`config.mk`:
```
export PLATFORM = ihp-sg13g2
export DESIGN_NAME = pipe_hazard_ctrl
export DESIGN_NICKNAME = d
export VERILOG_FILES = /design/src/rtl/pipe_ctrl_pkg.sv /design/src/rtl/pipe_hazard_ctrl_fwd_unit.sv /design/src/rtl/pipe_hazard_ctrl.sv
export SDC_FILE = /design/constraint.sdc
export NUM_CORES = 1
export LEC_CHECK = 0
export BUFFER_PORTS_ARGS = -buffer_cell sg13g2_buf_4
export CORE_UTILIZATION = 40
export DETAILED_ROUTE_END_ITERATION = 7
export GPL_TIMING_DRIVEN = 1
export HOLD_SLACK_MARGIN = 0.1
export SYNTH_ARGS = -nofsm -noshare
export SYNTH_HDL_FRONTEND = slang
export SYNTH_SLANG_ARGS = --single-unit
```
`constraint.sdc`:
```
create_clock -name clk -period 1.65 [get_ports clk]
set_input_delay 0.165 -clock clk [delete_from_list [all_inputs] [get_ports clk]]
set_output_delay 0.165 -clock clk [all_outputs]
set_load 0.02 [all_outputs]
```
`src/rtl/pipe_ctrl_pkg.sv`:
```
// Shared types for the pipeline sequencer: FSM states, forwarding selects and
// the bundle of register enable/flush controls driven into the datapath.
package pipe_ctrl_pkg;

    typedef enum logic [1:0] {
        RUN      = 2'd0,
        MEM_WAIT = 2'd1,
        DRAIN    = 2'd2,
        HALTED   = 2'd3
    } state_t;

    typedef enum logic [1:0] {
        FWD_RF  = 2'b00,
        FWD_MEM = 2'b01,
        FWD_WB  = 2'b10
    } fwd_sel_t;

    typedef logic [3:0] reg_idx_t;

    typedef struct packed {
        logic pc_en;
        logic ifid_en;
        logic idex_en;
        logic exmem_en;
        logic memwb_en;
        logic ifid_flush;
        logic idex_flush;
    } pipe_ctl_t;

    localparam pipe_ctl_t CTL_FREEZE = pipe_ctl_t'(7'b00000_00);
    localparam pipe_ctl_t CTL_FLOW   = pipe_ctl_t'(7'b11111_00);

    // The younger producer (MEM) wins over WB; index 0 gets no special treatment.
    function automatic fwd_sel_t fwd_select(
        input reg_idx_t src,
        input logic     mem_rwrite,
        input reg_idx_t mem_rd,
        input logic     wb_rwrite,
        input reg_idx_t wb_rd
    );
        if (mem_rwrite && (mem_rd == src)) begin
            return FWD_MEM;
        end
        if (wb_rwrite && (wb_rd == src)) begin
            return FWD_WB;
        end
        return FWD_RF;
    endfunction

endpackage

```
`src/rtl/pipe_hazard_ctrl_fwd_unit.sv`:
```
// EX-stage operand forwarding selection for both ALU sources.
module fwd_unit
    import pipe_ctrl_pkg::*;
(
    input  reg_idx_t ex_rn,
    input  reg_idx_t ex_rm,
    input  reg_idx_t mem_rd,
    input  reg_idx_t wb_rd,
    input  logic     mem_rwrite,
    input  logic     wb_rwrite,
    output fwd_sel_t fwd_a,
    output fwd_sel_t fwd_b
);

    assign fwd_a = fwd_select(ex_rn, mem_rwrite, mem_rd, wb_rwrite, wb_rd);
    assign fwd_b = fwd_select(ex_rm, mem_rwrite, mem_rd, wb_rwrite, wb_rd);

endmodule

```
`src/rtl/pipe_hazard_ctrl.sv`:
```
// Pipeline sequencer for the 5-stage core: stage enables/flushes, forwarding,
// load-use and branch hazards, data-memory wait states and debug halt/drain.
module pipe_hazard_ctrl
    import pipe_ctrl_pkg::*;
#(
    parameter int MEM_TIMEOUT  = 64,
    parameter int DRAIN_CYCLES = 4,
    parameter int CNT_W        = 16
) (
    input  logic             clk,
    input  logic             reset,
    input  logic [3:0]       id_rn,
    input  logic [3:0]       id_rm,
    input  logic             id_rn_used,
    input  logic             id_rm_used,
    input  logic [3:0]       ex_rn,
    input  logic [3:0]       ex_rm,
    input  logic [3:0]       ex_rd,
    input  logic             ex_rwrite,
    input  logic             ex_is_load,
    input  logic             ex_branch_taken,
    input  logic [3:0]       mem_rd,
    input  logic [3:0]       wb_rd,
    input  logic             mem_rwrite,
    input  logic             wb_rwrite,
    input  logic             mem_req,
    input  logic             mem_ack,
    input  logic             halt_req,
    output logic             pc_en,
    output logic             ifid_en,
    output logic             idex_en,
    output logic             exmem_en,
    output logic             memwb_en,
    output logic             ifid_flush,
    output logic             idex_flush,
    output logic [1:0]       fwd_a,
    output logic [1:0]       fwd_b,
    output logic             halted,
    output logic             mem_err,
    output logic [CNT_W-1:0] stall_cnt
);

    localparam int WAIT_W = $clog2(MEM_TIMEOUT + 1);
    localparam int DRN_W  = $clog2(DRAIN_CYCLES + 1);
    localparam logic [WAIT_W-1:0] WAIT_LIM = WAIT_W'(MEM_TIMEOUT);
    localparam logic [WAIT_W-1:0] WAIT_ONE = WAIT_W'(1);
    localparam logic [DRN_W-1:0]  DRN_LIM  = DRN_W'(DRAIN_CYCLES);
    localparam logic [DRN_W-1:0]  DRN_ONE  = DRN_W'(1);

    state_t            state_q, state_d;
    logic [WAIT_W-1:0] wait_q, wait_d;
    logic [DRN_W-1:0]  drain_q, drain_d;
    logic              mem_err_q, mem_err_d;
    logic [CNT_W-1:0]  stall_cnt_q, stall_cnt_d;
    logic              init_q;

    logic      hold;
    logic      load_use;
    logic      mem_stall;
    pipe_ctl_t run_ctl;
    logic      run_to_drain;
    pipe_ctl_t fsm_ctl;
    pipe_ctl_t ctl;
    fwd_sel_t  fwd_a_raw, fwd_b_raw;

    // The reset cycle and the one right after it present a quiet pipeline.
    assign hold      = reset | init_q;
    assign load_use  = ex_is_load && ex_rwrite &&
                       ((id_rn_used && (id_rn == ex_rd)) ||
                        (id_rm_used && (id_rm == ex_rd)));
    assign mem_stall = mem_req && !mem_ack;

    fwd_unit u_fwd (
        .ex_rn      (ex_rn),
        .ex_rm      (ex_rm),
        .mem_rd     (mem_rd),
        .wb_rd      (wb_rd),
        .mem_rwrite (mem_rwrite),
        .wb_rwrite  (wb_rwrite),
        .fwd_a      (fwd_a_raw),
        .fwd_b      (fwd_b_raw)
    );

    // Normal-flow decision, shared by RUN and the ack cycle of MEM_WAIT.
    always_comb begin
        run_ctl      = CTL_FLOW;
        run_to_drain = 1'b0;
        if (ex_branch_taken) begin
            run_ctl.ifid_flush = 1'b1;
            run_ctl.idex_flush = 1'b1;
        end else if (load_use) begin
            run_ctl.pc_en      = 1'b0;
            run_ctl.ifid_en    = 1'b0;
            run_ctl.idex_flush = 1'b1;
        end else if (halt_req) begin
            run_ctl.pc_en      = 1'b0;
            run_ctl.ifid_flush = 1'b1;
            run_to_drain       = 1'b1;
        end
    end

    always_comb begin
        state_d   = state_q;
        wait_d    = wait_q;
        drain_d   = drain_q;
        mem_err_d = mem_err_q;
        fsm_ctl   = CTL_FREEZE;
        unique case (state_q)
            RUN: begin
                if (mem_stall) begin
                    state_d   = MEM_WAIT;
                    wait_d    = WAIT_ONE;
                    mem_err_d = mem_err_q | (WAIT_ONE >= WAIT_LIM);
                end else begin
                    fsm_ctl = run_ctl;
                    if (run_to_drain) begin
                        drain_d = DRN_ONE;
                        state_d = (DRN_ONE >= DRN_LIM) ? HALTED : DRAIN;
                    end
                end
            end
            MEM_WAIT: begin
                if (!mem_ack) begin
                    wait_d = (wait_q >= WAIT_LIM) ? wait_q : wait_q + WAIT_ONE;
                    if (wait_d >= WAIT_LIM) begin
                        mem_err_d = 1'b1;
                    end
                end else begin
                    fsm_ctl = run_ctl;
                    wait_d  = '0;
                    state_d = RUN;
                    if (run_to_drain) begin
                        drain_d = DRN_ONE;
                        state_d = (DRN_ONE >= DRN_LIM) ? HALTED : DRAIN;
                    end
                end
            end
            DRAIN: begin
                if (!mem_stall) begin
                    fsm_ctl            = CTL_FLOW;
                    fsm_ctl.pc_en      = 1'b0;
                    fsm_ctl.ifid_flush = 1'b1;
                    fsm_ctl.idex_flush = ex_branch_taken;
                    drain_d            = drain_q + DRN_ONE;
                    if (drain_d >= DRN_LIM) begin
                        drain_d = '0;
                        state_d = HALTED;
                    end
                end
            end
            HALTED: begin
                if (!halt_req) begin
                    state_d = RUN;
                end
            end
            default: state_d = RUN;
        endcase

        if (init_q) begin
            state_d   = RUN;
            wait_d    = '0;
            drain_d   = '0;
            mem_err_d = 1'b0;
        end
    end

    assign ctl = hold ? CTL_FREEZE : fsm_ctl;

    always_comb begin
        stall_cnt_d = stall_cnt_q;
        if (!ctl.pc_en && (stall_cnt_q != '1)) begin
            stall_cnt_d = stall_cnt_q + CNT_W'(1);
        end
    end

    always_ff @(posedge clk) begin
        if (reset) begin
            state_q     <= RUN;
            wait_q      <= '0;
            drain_q     <= '0;
            mem_err_q   <= 1'b0;
            stall_cnt_q <= '0;
            init_q      <= 1'b1;
        end else begin
            state_q     <= state_d;
            wait_q      <= wait_d;
            drain_q     <= drain_d;
            mem_err_q   <= mem_err_d;
            stall_cnt_q <= stall_cnt_d;
            init_q      <= 1'b0;
        end
    end

    assign pc_en      = ctl.pc_en;
    assign ifid_en    = ctl.ifid_en;
    assign idex_en    = ctl.idex_en;
    assign exmem_en   = ctl.exmem_en;
    assign memwb_en   = ctl.memwb_en;
    assign ifid_flush = ctl.ifid_flush;
    assign idex_flush = ctl.idex_flush;
    assign fwd_a      = hold ? FWD_RF : fwd_a_raw;
    assign fwd_b      = hold ? FWD_RF : fwd_b_raw;
    assign halted     = !hold && (state_q == HALTED);
    assign mem_err    = mem_err_q;
    assign stall_cnt  = stall_cnt_q;

endmodule

```
* Yosys cells after proc, flatten, opt, wreduce, memory -nomap -nowiden *
Index checks and enable logic that the tools add are counted.
W data, S select, Z words.

cells by class
  $add $sub $neg = 3
  magnitude comparators = 3
  equality and inequality tests = 17
  mux-type cells = 49
  bitwise gates (word level) = 2
  reductions and logical operators = 23

operator list
  kind                     count
  $mux W7                  6
  $mux W2                  19
  $eq A4 B4 Y1             6
  $pmux W7 S3              1
  $add A16 B1 Y16 const B  1
  $ne A16 B16 Y1 const B   1
  $mux W3                  5
  $ge A7 B7 Y1 const B     2
  $mux W1                  14
  $pmux W7 S2              1
  $ne A2 B2 Y1 const B     6
  $logic_and A1 B1 Y1      11
  $pmux W3 S3              1
  $pmux W2 S4              1
  $add A7 B1 Y7 const B    1
  $mux W6                  1
  $reduce_and A5 Y1        1
  $eq A2 B2 Y1 const B     2
  $reduce_and A4 Y1        1
  $add A3 B1 Y3 const B    1
  $ge A3 B3 Y1 const B     1
  $logic_not A1 Y1         3
  $ne A3 B3 Y1 const B     1
  $reduce_and A3 Y1        1
  9 further kinds          9

storage, ports and cells
  register bits = 30
  input port bits = 40
  output and inout port bits = 29
  word-level logic and storage cells = 103

* Logic depth before layout (Yosys ltp) *
Gate-level depths: netlist of run 1.

  depth in word-level cells = 11
  gate-level depth with buffers = 8
  mapped depth without buffers = 6

* Modules after synthesis *
Synthesis of run 1 repeated with hierarchy kept, for this count alone.

unflattened totals
  cells, all modules = 248
  area total of the unflattened synthesis = 3626.9 um2

by module, submodules not included
  module            instances  cells an instance  area an instance (um2)  seq. area each (um2)
  pipe_hazard_ctrl  1          218                3275.0                  1420.7
  fwd_unit          1          30                 352.0                   0.0

* Least setup slack after synthesis of run 1 *
No wires, ideal clock.

  path kind = reg2reg
  from = register stall_cnt_q[0], in the netlist stall_cnt[0]
  to = register stall_cnt_q[9], in the netlist stall_cnt[9]
  library setup time = 0.122 ns
  arrival = 1.191 ns
  required time = 1.528 ns
  slack = 0.337 ns
  cell stages (with the launch flop) = 8
  buffers on the path = 2
  period minus slack after synthesis = 1.313 ns
  path through = dfrbpq_1 -> and4_1 -> buf_4 -> nand4_1 -> a221oi_1 -> buf_2 -> and3_1 -> mux2_1

on the way
  cells in the longest elaborated chain, start to end = 2
  elaborated cells between the ends (all ways) = 3
  those cells by class = add/sub (1); eq/ne (1); reduce/logical (1)

RTL lines
  element                                                                  line                     source
  start, declared                                                          pipe_hazard_ctrl.sv:54   logic [CNT_W-1:0] stall_cnt_q, stall_cnt_d;
  start signal, assigned                                                   pipe_hazard_ctrl.sv:189  stall_cnt_q <= stall_cnt_d;
  parallel branches: the longest is 2 deep, another holds $add A16 B1 Y16  -

Parallel ways; which one is timed is not known.
A chain may end at the register's enable or synchronous reset.

* Final worst setup path of run 1 *
  from = input port reset
  to = output port memwb_en

on the way
  cells in the longest elaborated chain, start to end = 2

RTL lines
  element          line                     source
  start, declared  pipe_hazard_ctrl.sv:11   input logic reset,
  $or A1 B1 Y1     pipe_hazard_ctrl.sv:67   assign hold = reset | init_q;
  $mux W7          pipe_hazard_ctrl.sv:167  assign ctl = hold ? CTL_FREEZE : fsm_ctl;
  end, declared    pipe_hazard_ctrl.sv:33   output logic memwb_en,

Every way passes these cells.

==> results of run 1 <==
[cell families (layout without fill, tap and decap cells)]
group                  Yosys count  after routing  share of synthesized area [%]
flip-flops                      29             29                           41.0
other                            1             29                          0.209
multiplexers                     6              6                           3.14
AO/OA/AOI/OAI                   35             35                           10.5
AND/OR/NAND/NOR                103            103                           27.5
XOR/XNOR                        30             30                           12.6
buffers and inverters           24            107                           5.13
[flip-flops by register name, indices dropped and copies added, names as in the netlist]
signal / count
stall_cnt: 16
wait_q: 7
drain_q: 2
state_q: 2
init_q: 1
mem_err: 1
[cell type report]
| class | count | area (um^2) | share of cell area [%] |
|---|---|---|---|
| tie | 29 | 210 | 4.38 |
| sequential | 29 | 1420 | 29.5 |
| inverter | 14 | 76.2 | 1.58 |
| timing repair buffer | 81 | 1090 | 22.7 |
| multi-input combinational | 174 | 1860 | 38.7 |
| clock inverter | 3 | 16.3 | 0.339 |
| clock buffer | 9 | 131 | 2.72 |
[worst paths after layout]
check | slack [ns] | cells after the start | from | endpoint
worst max register to register | 0.22 | 8 | stall_cnt[0] | stall_cnt[1]
worst min-delay path | 0.16 | 3 | halt_req | state_q[1]
worst min register to register | 0.29 | 2 | wait_q[0] | wait_q[0]
worst max-delay path | 0.14 | 7 | reset | memwb_en
[repair_timing]
item | 4_1_cts | 5_1_grt
hold buffers | 1 | 0
resized for setup | 0 | 0
endpoints found under the hold margin | 1 | 0
setup buffers | 0 | 2
endpoints found under the setup margin | 0 | 3
[cell usage after synthesis, drive strengths merged, types with 8 or more instances]
cell / number / area share [%]
and4: 8 / 3.3
nand2: 10 / 2.1
nor2b: 9 / 2.4
buf: 10 / 2.9
xor2: 20 / 8.4
dfrbpq: 29 / 41
a21oi: 18 / 4.7
and2: 9 / 2.4
inv: 14 / 2.2
xnor2: 10 / 4.2
nor2: 25 / 5.2
nor3: 9 / 2.4
nand3: 11 / 2.9
[per-layer routing]
layer	vias up	part of all wire, %	global-route usage, %
Metal1	1003	-	-
Metal2	739	62	18.0
Metal3	13	37	8.69
Metal4	0	1.1	0
Metal5	-	0	0
[stage by stage]
| stage | instances | hold WS [ns] | util [%] |
|---|---|---|---|
| floorplan | 256 | 0.197 | - |
| global placement | 324 | 0.278 | 55.1 |
| detailed placement | 324 | 0.277 | 55.1 |
| CTS | 337 | 0.150 | 57.0 |
| global route | 339 | 0.152 | 57.2 |
| finish | 339 | 0.164 | 57.2 |
[power by group through the flow]
stage	Clock [uW]	Combinational, uW	Sequential [uW]
after detailed placement	0	191	983
after global routing	428	214	974
after CTS	399	193	973
final	381	196	973
after floorplan	0	90.5	985
after global placement	0	189	983
[worst reg2reg max path, stage delays in order (launching register included)]
cell and delay, ns:
sg13g2_dfrbpq_1 0.25, sg13g2_and4_1 0.24, sg13g2_nand4_1 0.18, sg13g2_nor2_1 0.09, sg13g2_a221oi_1 0.05, sg13g2_buf_2 0.12
sg13g2_buf_1 0.15, sg13g2_a21o_1 0.15, sg13g2_a21oi_1 0.07
==> flow_metrics.py, run 1 <==
metrics = {
    "timing": {
        "fin_worst_skew_ns": 0.00580,
        "final-hold-violation-count": 0,
        "finalSetupViolCount": 0,
        "setup_repair_after_global_routing_missed_its_margin": "no",
        "final.setup.tns_ns": 0,
        "timing.slew.headroom_pct": 87.1,
        "postLayoutSetupSlackWorst_ns": 0.144,
        "max_clock_freq_ghz": 0.664,
        "fanout_violations": 0,
        "period_share_pct": 91.3,
        "final-max-slew-violation-count": 0,
        "finalCriticalPeriod_ns": 1.51,
        "tightest_slew_ns": 0.324,
    },
    "pwr": {
        "power.net_switching_uw": 277,
        "power.share.sequential_pct": 62.8,
        "worst_ir_drop_vdd_mv": 4.35,
        "power.density_nw_per_um2": 322,
        "static_leakage_uw": 0.250,
        "p_clk_share_pct": 24.6,
        "total_power_draw_uw": 1550,
        "netSwitchingFraction_pct": 17.9,
        "power_frac_comb_pct": 12.6,
        "cellInternalPower_uw": 1270,
    },
    "drt": {
        "detail_route.wirelength_um": 7180,
        "detail_route.drc_violations": 0,
        "avgRoutedWirePerCell_um": 21.2,
        "route.layer.metal2.wl_um": 4460,
        "route.metal4.wl_um": 81,
        "dr.first_iter.drc_count": 85,
        "dr_pass1_iterations": 4,
        "detailroute.via_count": 1755,
        "detail-route-antenna-nets": 0,
        "vias_per_cell": 5.18,
        "wl_metal3_um": 2640,
    },
    "synth": {
        "ys_seq_elements": 29,
        "post_synth_inst_count": 228,
        "yosysSeqAreaShare_pct": 41.0,
        "syn_avg_cell_area_um2": 15.2,
        "synth.lib_cells_used.distinct": 28,
        "synth_area_um2": 3470,
        "ys_dominant_reg_cell": "sg13g2_dfrbpq_1",
        "synthesis.yosys.warnings": 1,
    },
    "global_routing": {
        "first_global_vias": 1825,
        "number_of_antenna_violations_at_the_first_check_in_global_routing": 0,
        "grt_overflow_total": 0,
        "global_route_usage_sum_pct": 6.39,
        "global_route_wire_length_before_repair_um": 11400,
        "pin_count_of_the_biggest_net_entering_global_routing": 9,
    },
    "floorplan": {
        "standard_cell_rows": 24,
        "dieHeight_um": 128,
        "top_level_port_count": 69,
        "floorplan.initialDensity_pct": 41.3,
        "tapCellCount": 0,
        "core_um2": 8400,
        "design.die.area_um2": 16400,
        "fp.dieW_um": 128,
    },
    "setup_path": {
        "cpLargestDelayFamily": "buffers and inverters",
        "crit_top_cell": "sg13g2_buf_4",
        "critPathCaptureType": "primary output",
        "critPathLaunchType": "input port",
        "ordered_list_of_cells_on_the_worst_path": "dlygate4sd3_1, buf_4, nor2_1, buf_1, o21ai_1, inv_1, buf_4",
        "critical-path-max-stage-delay_ns": 0.37,
        "critPathMaxFanout": 7,
        "critPathKind": "in -> out",
        "critPathArrivalTime_ns": 1.34,
        "worstPathRequired_ns": 1.48,
        "critical_path.n_buffers_inverters": 5,
        "cpMaxStageDelayCell": "sg13g2_dlygate4sd3_1",
    },
    "place": {
        "hpwl_um": 5890,
        "post-place-ws_ns": 0.134,
        "total_of_buffers_placed_on_input_and_output_ports": 68,
        "gp_routability_congestion": 0.478,
        "detailed_place.area_um2": 4630,
    },
    "clock_tree": {
        "insertion_delay_ns": 0.22,
        "tritoncts": "done",
        "cts-buffers-inserted": 9,
        "clock_tree.root_cell": "sg13g2_buf_4",
        "cts.sinks": 29,
        "clock_path_buffers": 2,
        "cts.htree.levels": 3,
        "clk_pin_slew_worst_paths_ns": 0.04,
    },
    "final_layout": {
        "layout-drive-gt1-share_pct": 23.0,
        "area_growth_pct": 38.7,
        "layout.cells.most_common": "sg13g2_buf_4",
        "nNetsFinal": 378,
        "stdcell_area_um2": 4810,
        "insertedDiodeCount": 0,
        "fillers": 483,
        "layout.cells.most_common_list": "sg13g2_buf_4 (77), sg13g2_dfrbpq_1 (29), sg13g2_tiehi (29), sg13g2_nor2_1 (25), sg13g2_xor2_1 (20)",
    },
    "status": {
        "status": "completed",
    },
    "worst_hold_path": {
        "hold_path_class": "in -> reg",
    },
    "run": {
        "timing.max_cap.violations": 0,
    },
}
(Power assumes the default switching activity.)
==> run 2: changes to the inputs <==
--- a/config.mk
+++ b/config.mk
@@ -10,6 +10,7 @@
 export DETAILED_ROUTE_END_ITERATION = 7
 export GPL_TIMING_DRIVEN = 1
 export HOLD_SLACK_MARGIN = 0.1
+export REMOVE_ABC_BUFFERS = 1
 export SYNTH_ARGS = -nofsm -noshare
 export SYNTH_HDL_FRONTEND = slang
 export SYNTH_SLANG_ARGS = --single-unit
==> flow_metrics.py, run 2 (synthesized netlist as in run 1, its figures left out) <==
metrics = {
    "place": {
        "hpwl_um": 5880,
        "post-place-ws_ns": 0.124,
        "detailed_place.area_um2": 4620,
        "total_of_buffers_placed_on_input_and_output_ports": 68,
        "gp_routability_congestion": 0.476,
    },
    "drt": {
        "detail_route.drc_violations": 0,
        "top_signal_layer_used": "Metal4",
        "detail-route-antenna-nets": 0,
        "vias_per_cell": 5.17,
        "detail_route.wirelength_um": 6910,
        "route.layer.metal2.wl_um": 4210,
        "avgRoutedWirePerCell_um": 20.4,
        "route.metal4.wl_um": 50,
        "dr_pass1_iterations": 4,
        "dr.first_iter.drc_count": 75,
        "wl_metal3_um": 2650,
        "detailroute.via_count": 1754,
    },
    "floorplan": {
        "core_um2": 8400,
        "floorplan.initialDensity_pct": 41.3,
        "tapCellCount": 0,
        "design.die.area_um2": 16400,
        "fp.dieW_um": 128,
        "top_level_port_count": 69,
        "dieHeight_um": 128,
        "standard_cell_rows": 24,
    },
    "global_routing": {
        "number_of_antenna_violations_at_the_first_check_in_global_routing": 0,
        "first_global_vias": 1811,
        "grt_overflow_total": 0,
        "pin_count_of_the_biggest_net_entering_global_routing": 9,
        "global_route_wire_length_before_repair_um": 10800,
        "global_route_usage_sum_pct": 6.04,
    },
    "worst_hold_path": {
        "min_delay_path_depth": 3,
        "hold_path_class": "in -> reg",
    },
    "final_layout": {
        "stdcell_area_um2": 4810,
        "insertedDiodeCount": 0,
        "fillers": 489,
        "largest_reg_flops": 16,
        "layout-drive-gt1-share_pct": 23.3,
        "nNetsFinal": 378,
        "layout.cells.most_common": "sg13g2_buf_4",
        "area_growth_pct": 38.7,
        "layout.cells.most_common_list": "sg13g2_buf_4 (77), sg13g2_dfrbpq_1 (29), sg13g2_tiehi (29), sg13g2_nor2_1 (25), sg13g2_xor2_1 (20)",
    },
    "setup_path": {
        "cpMaxStageDelayCell": "sg13g2_dlygate4sd3_1",
        "crit_start": "reset",
        "cp-endpoint": "fwd_a[1]",
        "timing.reg2reg.worst_path_depth": 8,
        "rr_startpoint": "state_q[0]",
        "critPathKind": "in -> out",
        "critPathArrivalTime_ns": 1.32,
        "critPathLaunchType": "input port",
        "ordered_list_of_cells_on_the_worst_path": "dlygate4sd3_1, buf_4, nor2_1, nand4_1, nor4_1, buf_4",
        "critical-path-max-stage-delay_ns": 0.36,
        "reg2reg_slack_ns": 0.19,
        "crit_top_cell": "sg13g2_buf_4",
        "worstPathRequired_ns": 1.48,
        "cp.depth": 6,
        "critical_path.n_buffers_inverters": 3,
        "worst_r2r_endpoint": "stall_cnt[14]",
        "critPathMaxFanout": 7,
        "critPathCaptureType": "primary output",
        "cpLargestDelayFamily": "buffers and inverters",
    },
    "clock_tree": {
        "cts.sinks": 29,
        "cts_repair_resize_count": 0,
        "clock_tree.root_cell": "sg13g2_buf_4",
        "clk_pin_slew_worst_paths_ns": 0.03,
        "insertion_delay_ns": 0.22,
        "cts.htree.levels": 3,
        "clock_path_buffers": 2,
        "cts-buffers-inserted": 9,
        "tritoncts": "done",
    },
    "timing": {
        "final-hold-violation-count": 0,
        "period_share_pct": 89.9,
        "finalCriticalPeriod_ns": 1.48,
        "setup_repair_after_global_routing_missed_its_margin": "no",
        "max_clock_freq_ghz": 0.674,
        "tightest_slew_ns": 0.292,
        "fin_worst_skew_ns": 0.00483,
        "hold_ws_ns": 0.169,
        "finalSetupViolCount": 0,
        "final.setup.tns_ns": 0,
        "postLayoutSetupSlackWorst_ns": 0.166,
        "fanout_violations": 0,
        "timing.slew.headroom_pct": 88.4,
        "final-max-slew-violation-count": 0,
    },
    "pwr": {
        "power.density_nw_per_um2": 321,
        "static_leakage_uw": 0.249,
        "worst_ir_drop_vdd_mv": 4.47,
    },
    "status": {
        "status": "completed",
    },
    "run": {
        "timing.max_cap.violations": 0,
    },
}
==> run 2: what timing repair did <==
item	in CTS	in global routing
endpoints found under the setup margin	0	6
setup buffers	0	3
hold buffers	1	0
hold endpoints to repair	4	0
==> run 2: worst min-delay path by stage <==
stage,startpoint,endpoint,slack (ns)
floorplan,reset,init_q,0.20
global placement,wait_q[0],wait_q[0],0.28
detailed placement,wait_q[0],wait_q[0],0.28
CTS,halt_req,state_q[1],0.16
global route,halt_req,state_q[1],0.17
finish,halt_req,state_q[1],0.17
==> run 2: cell type report <==
class                           instances  area [um^2]  area share, %
Sequential cell                        29         1420           29.5
Clock inverter                          3         16.3          0.339
Timing Repair Buffer                   81         1090           22.7
Multi-Input combinational cell        174         1860           38.7
Inverter                               14         76.2           1.58
Tie cell                               29          210           4.37
Clock buffer                            9          131           2.71
==> run 2: layer usage <==
metal | vias up | GRT usage (%)
Metal4 | 0 | 0.0292
Metal3 | 17 | 8.82
Metal5 | - | 0
Metal1 | 1003 | -
Metal2 | 734 | 16.2
==> run 2: where the power goes <==
| group | total [uW] | internal [uW] | switching (uW) |
|---|---|---|---|
| registers | 973 | 965 | 8.34 |
| logic | 194 | 104 | 90.7 |
| clock network | 376 | 204 | 171 |
| total | 1540 | 1270 | 270 |
==> run 2: per-stage QoR <==
| step | utilization (%) | power (uW) | std cells |
|---|---|---|---|
| finish | 57.3 | 1540 | 339 |
| global route | 57.3 | 1610 | 339 |
| CTS | 57.0 | 1560 | 336 |
| detailed placement | 55.0 | 1170 | 323 |
| global placement | 55.0 | 1170 | 323 |
| floorplan | - | 1070 | 246 |
==> run 2: worst reg2reg max path, delay by kind of cell (launching register included) <==
| family | cells | stage delay (ns) |
|---|---|---|
| and+or+nand+nor | 3 | 0.28 |
| AOI/OAI and AO/OA | 3 | 0.53 |
| DFF | 1 | 0.26 |
| buffers and inverters | 2 | 0.26 |
==> run 3: changes to the inputs <==
--- a/config.mk
+++ b/config.mk
@@ -6,10 +6,11 @@
 export NUM_CORES = 1
 export LEC_CHECK = 0
 export BUFFER_PORTS_ARGS = -buffer_cell sg13g2_buf_4
-export CORE_UTILIZATION = 40
+export CORE_UTILIZATION = 52
 export DETAILED_ROUTE_END_ITERATION = 7
 export GPL_TIMING_DRIVEN = 1
 export HOLD_SLACK_MARGIN = 0.1
+export PLACE_DENSITY = 0.81
 export REMOVE_ABC_BUFFERS = 1
 export SYNTH_ARGS = -nofsm -noshare
 export SYNTH_HDL_FRONTEND = slang
==> flow_metrics.py, run 3 (synthesized netlist as in run 1, its figures left out) <==
metrics = {
    "status": {
        "status": "completed",
    },
    "place": {
        "hpwl_um": 5800,
        "detailed_place.area_um2": 4620,
        "gp_routability_congestion": 0.490,
        "total_of_buffers_placed_on_input_and_output_ports": 68,
    },
    "drt": {
        "detail_route.wirelength_um": 6940,
        "detailroute.via_count": 1806,
        "avgRoutedWirePerCell_um": 20.7,
        "vias_per_cell": 5.39,
        "detail-route-antenna-nets": 0,
        "detail_route.drc_violations": 0,
        "dr_pass1_iterations": 4,
        "dr.first_iter.drc_count": 65,
    },
    "worst_hold_path": {
        "hold_path_class": "in -> reg",
        "hp-start": "halt_req",
    },
    "timing": {
        "fin_worst_skew_ns": 0.00332,
        "max_clock_freq_ghz": 0.670,
        "final-max-slew-violation-count": 0,
        "final.setup.tns_ns": 0,
        "fanout_violations": 0,
        "finalCriticalPeriod_ns": 1.49,
        "tightest_slew_ns": 0.296,
        "period_share_pct": 90.5,
        "timing.slew.headroom_pct": 88.2,
        "final-hold-violation-count": 0,
        "finalSetupViolCount": 0,
        "setup_repair_after_global_routing_missed_its_margin": "no",
    },
    "final_layout": {
        "largest_reg_flops": 16,
        "insertedDiodeCount": 0,
        "layout.cells.most_common_list": "sg13g2_buf_4 (77), sg13g2_dfrbpq_1 (29), sg13g2_tiehi (29), sg13g2_nor2_1 (25), sg13g2_xor2_1 (20)",
        "fillers": 305,
        "layout.cells.most_common": "sg13g2_buf_4",
        "area_growth_pct": 37.5,
        "final_util_pct": 74.1,
        "stdcell_area_um2": 4770,
        "layout-drive-gt1-share_pct": 23.0,
        "nNetsFinal": 374,
    },
    "setup_path": {
        "critPathLaunchType": "flop",
        "critPathCaptureType": "flop",
        "critical-path-max-stage-delay_ns": 0.27,
        "critPathArrivalTime_ns": 1.57,
        "rr_startpoint": "state_q[0]",
        "worstPathRequired_ns": 1.73,
        "ordered_list_of_cells_on_the_worst_path": "nor2_1, o21ai_1, nor2_1, a221oi_1, buf_1, nand3_1, a221oi_1",
        "crit_start": "state_q[0]",
        "critPathKind": "reg -> reg",
        "critPathMaxFanout": 7,
        "cpMaxStageDelayCell": "sg13g2_a221oi_1",
    },
    "floorplan": {
        "dieHeight_um": 117,
        "top_level_port_count": 69,
        "floorplan.initialDensity_pct": 53.9,
        "design.die.area_um2": 13600,
        "standard_cell_rows": 21,
        "tapCellCount": 0,
        "fp.dieW_um": 117,
        "core_um2": 6440,
    },
    "clock_tree": {
        "clock_path_buffers": 2,
        "insertion_delay_ns": 0.22,
        "cts_repair_resize_count": 0,
        "cts.htree.levels": 3,
        "tritoncts": "done",
        "cts_post_setup_buffers_inserted": 0,
        "cts-buffers-inserted": 9,
        "clk_pin_slew_worst_paths_ns": 0.04,
        "clock_tree.root_cell": "sg13g2_buf_4",
        "cts.sinks": 29,
        "cts_hold_repair.buffers": 0,
    },
    "global_routing": {
        "global_route_wire_length_before_repair_um": 11100,
        "grt_overflow_total": 0,
        "pin_count_of_the_biggest_net_entering_global_routing": 9,
        "number_of_antenna_violations_at_the_first_check_in_global_routing": 0,
        "global_route_usage_sum_pct": 7.26,
        "first_global_vias": 1880,
    },
    "pwr": {
        "worst_ir_drop_vdd_mv": 3.27,
        "power.density_nw_per_um2": 323,
        "static_leakage_uw": 0.136,
    },
    "run": {
        "timing.max_cap.violations": 0,
    },
}
==> run 3: changes by cell type in the layout (fill, tap and decap cells not counted) <==
cell                  change
sg13g2_buf_1              -1
sg13g2_buf_2              -2
sg13g2_dlygate4sd3_1      -1
==> run 3: layout make-up <==
cell class	instances	area [um^2]	area share, %
Tie cell	29	210	4.41
Clock buffer	9	131	2.74
Inverter	14	76.2	1.60
Sequential cell	29	1420	29.8
Timing Repair Buffer	77	1050	22.1
Clock inverter	3	16.3	0.342
Multi-Input combinational cell	174	1860	39.1
==> run 3: worst paths after layout <==
path	end	slack [ns]	depth (start not counted)
worst max-delay path	stall_cnt[14]	0.16	7
worst min-delay path	state_q[1]	0.16	3
worst max register to register	stall_cnt[14]	0.16	7
worst min register to register	wait_q[0]	0.28	2
==> run 3: where the power goes <==
group | switching, uW | internal [uW] | total (uW)
clock network | 171 | 204 | 375
logic | 91.2 | 101 | 192
registers | 8.00 | 965 | 973
total | 270 | 1270 | 1540
==> run 3: per-stage QoR <==
step	setup WS [ns]	hold slack (ns)	total power, uW	cells
final	0.157	0.162	1540	335
after global placement	0.186	0.276	1170	323
after global routing	0.0325	0.159	1610	335
after detailed placement	0.176	0.276	1170	323
after CTS	0.177	0.157	1550	335
after floorplan	0.109	0.197	1070	246
==> run 3: worst max-delay path, delay by kind of cell, from the launching register on <==
family	cells	cell delay [ns]
AO/OA/AOI/OAI	3	0.62
AND/OR/NAND/NOR	3	0.28
flip-flops	1	0.25
buffers and inverters	1	0.20
==> run 3: routing by layer <==
layer,vias to the layer above,GRT usage [%],wire length (um)
Metal1,1000,-,-
Metal2,780,20.4,4170
Metal3,26,10.1,2660
Metal4,0,0,106
Metal5,-,0,0
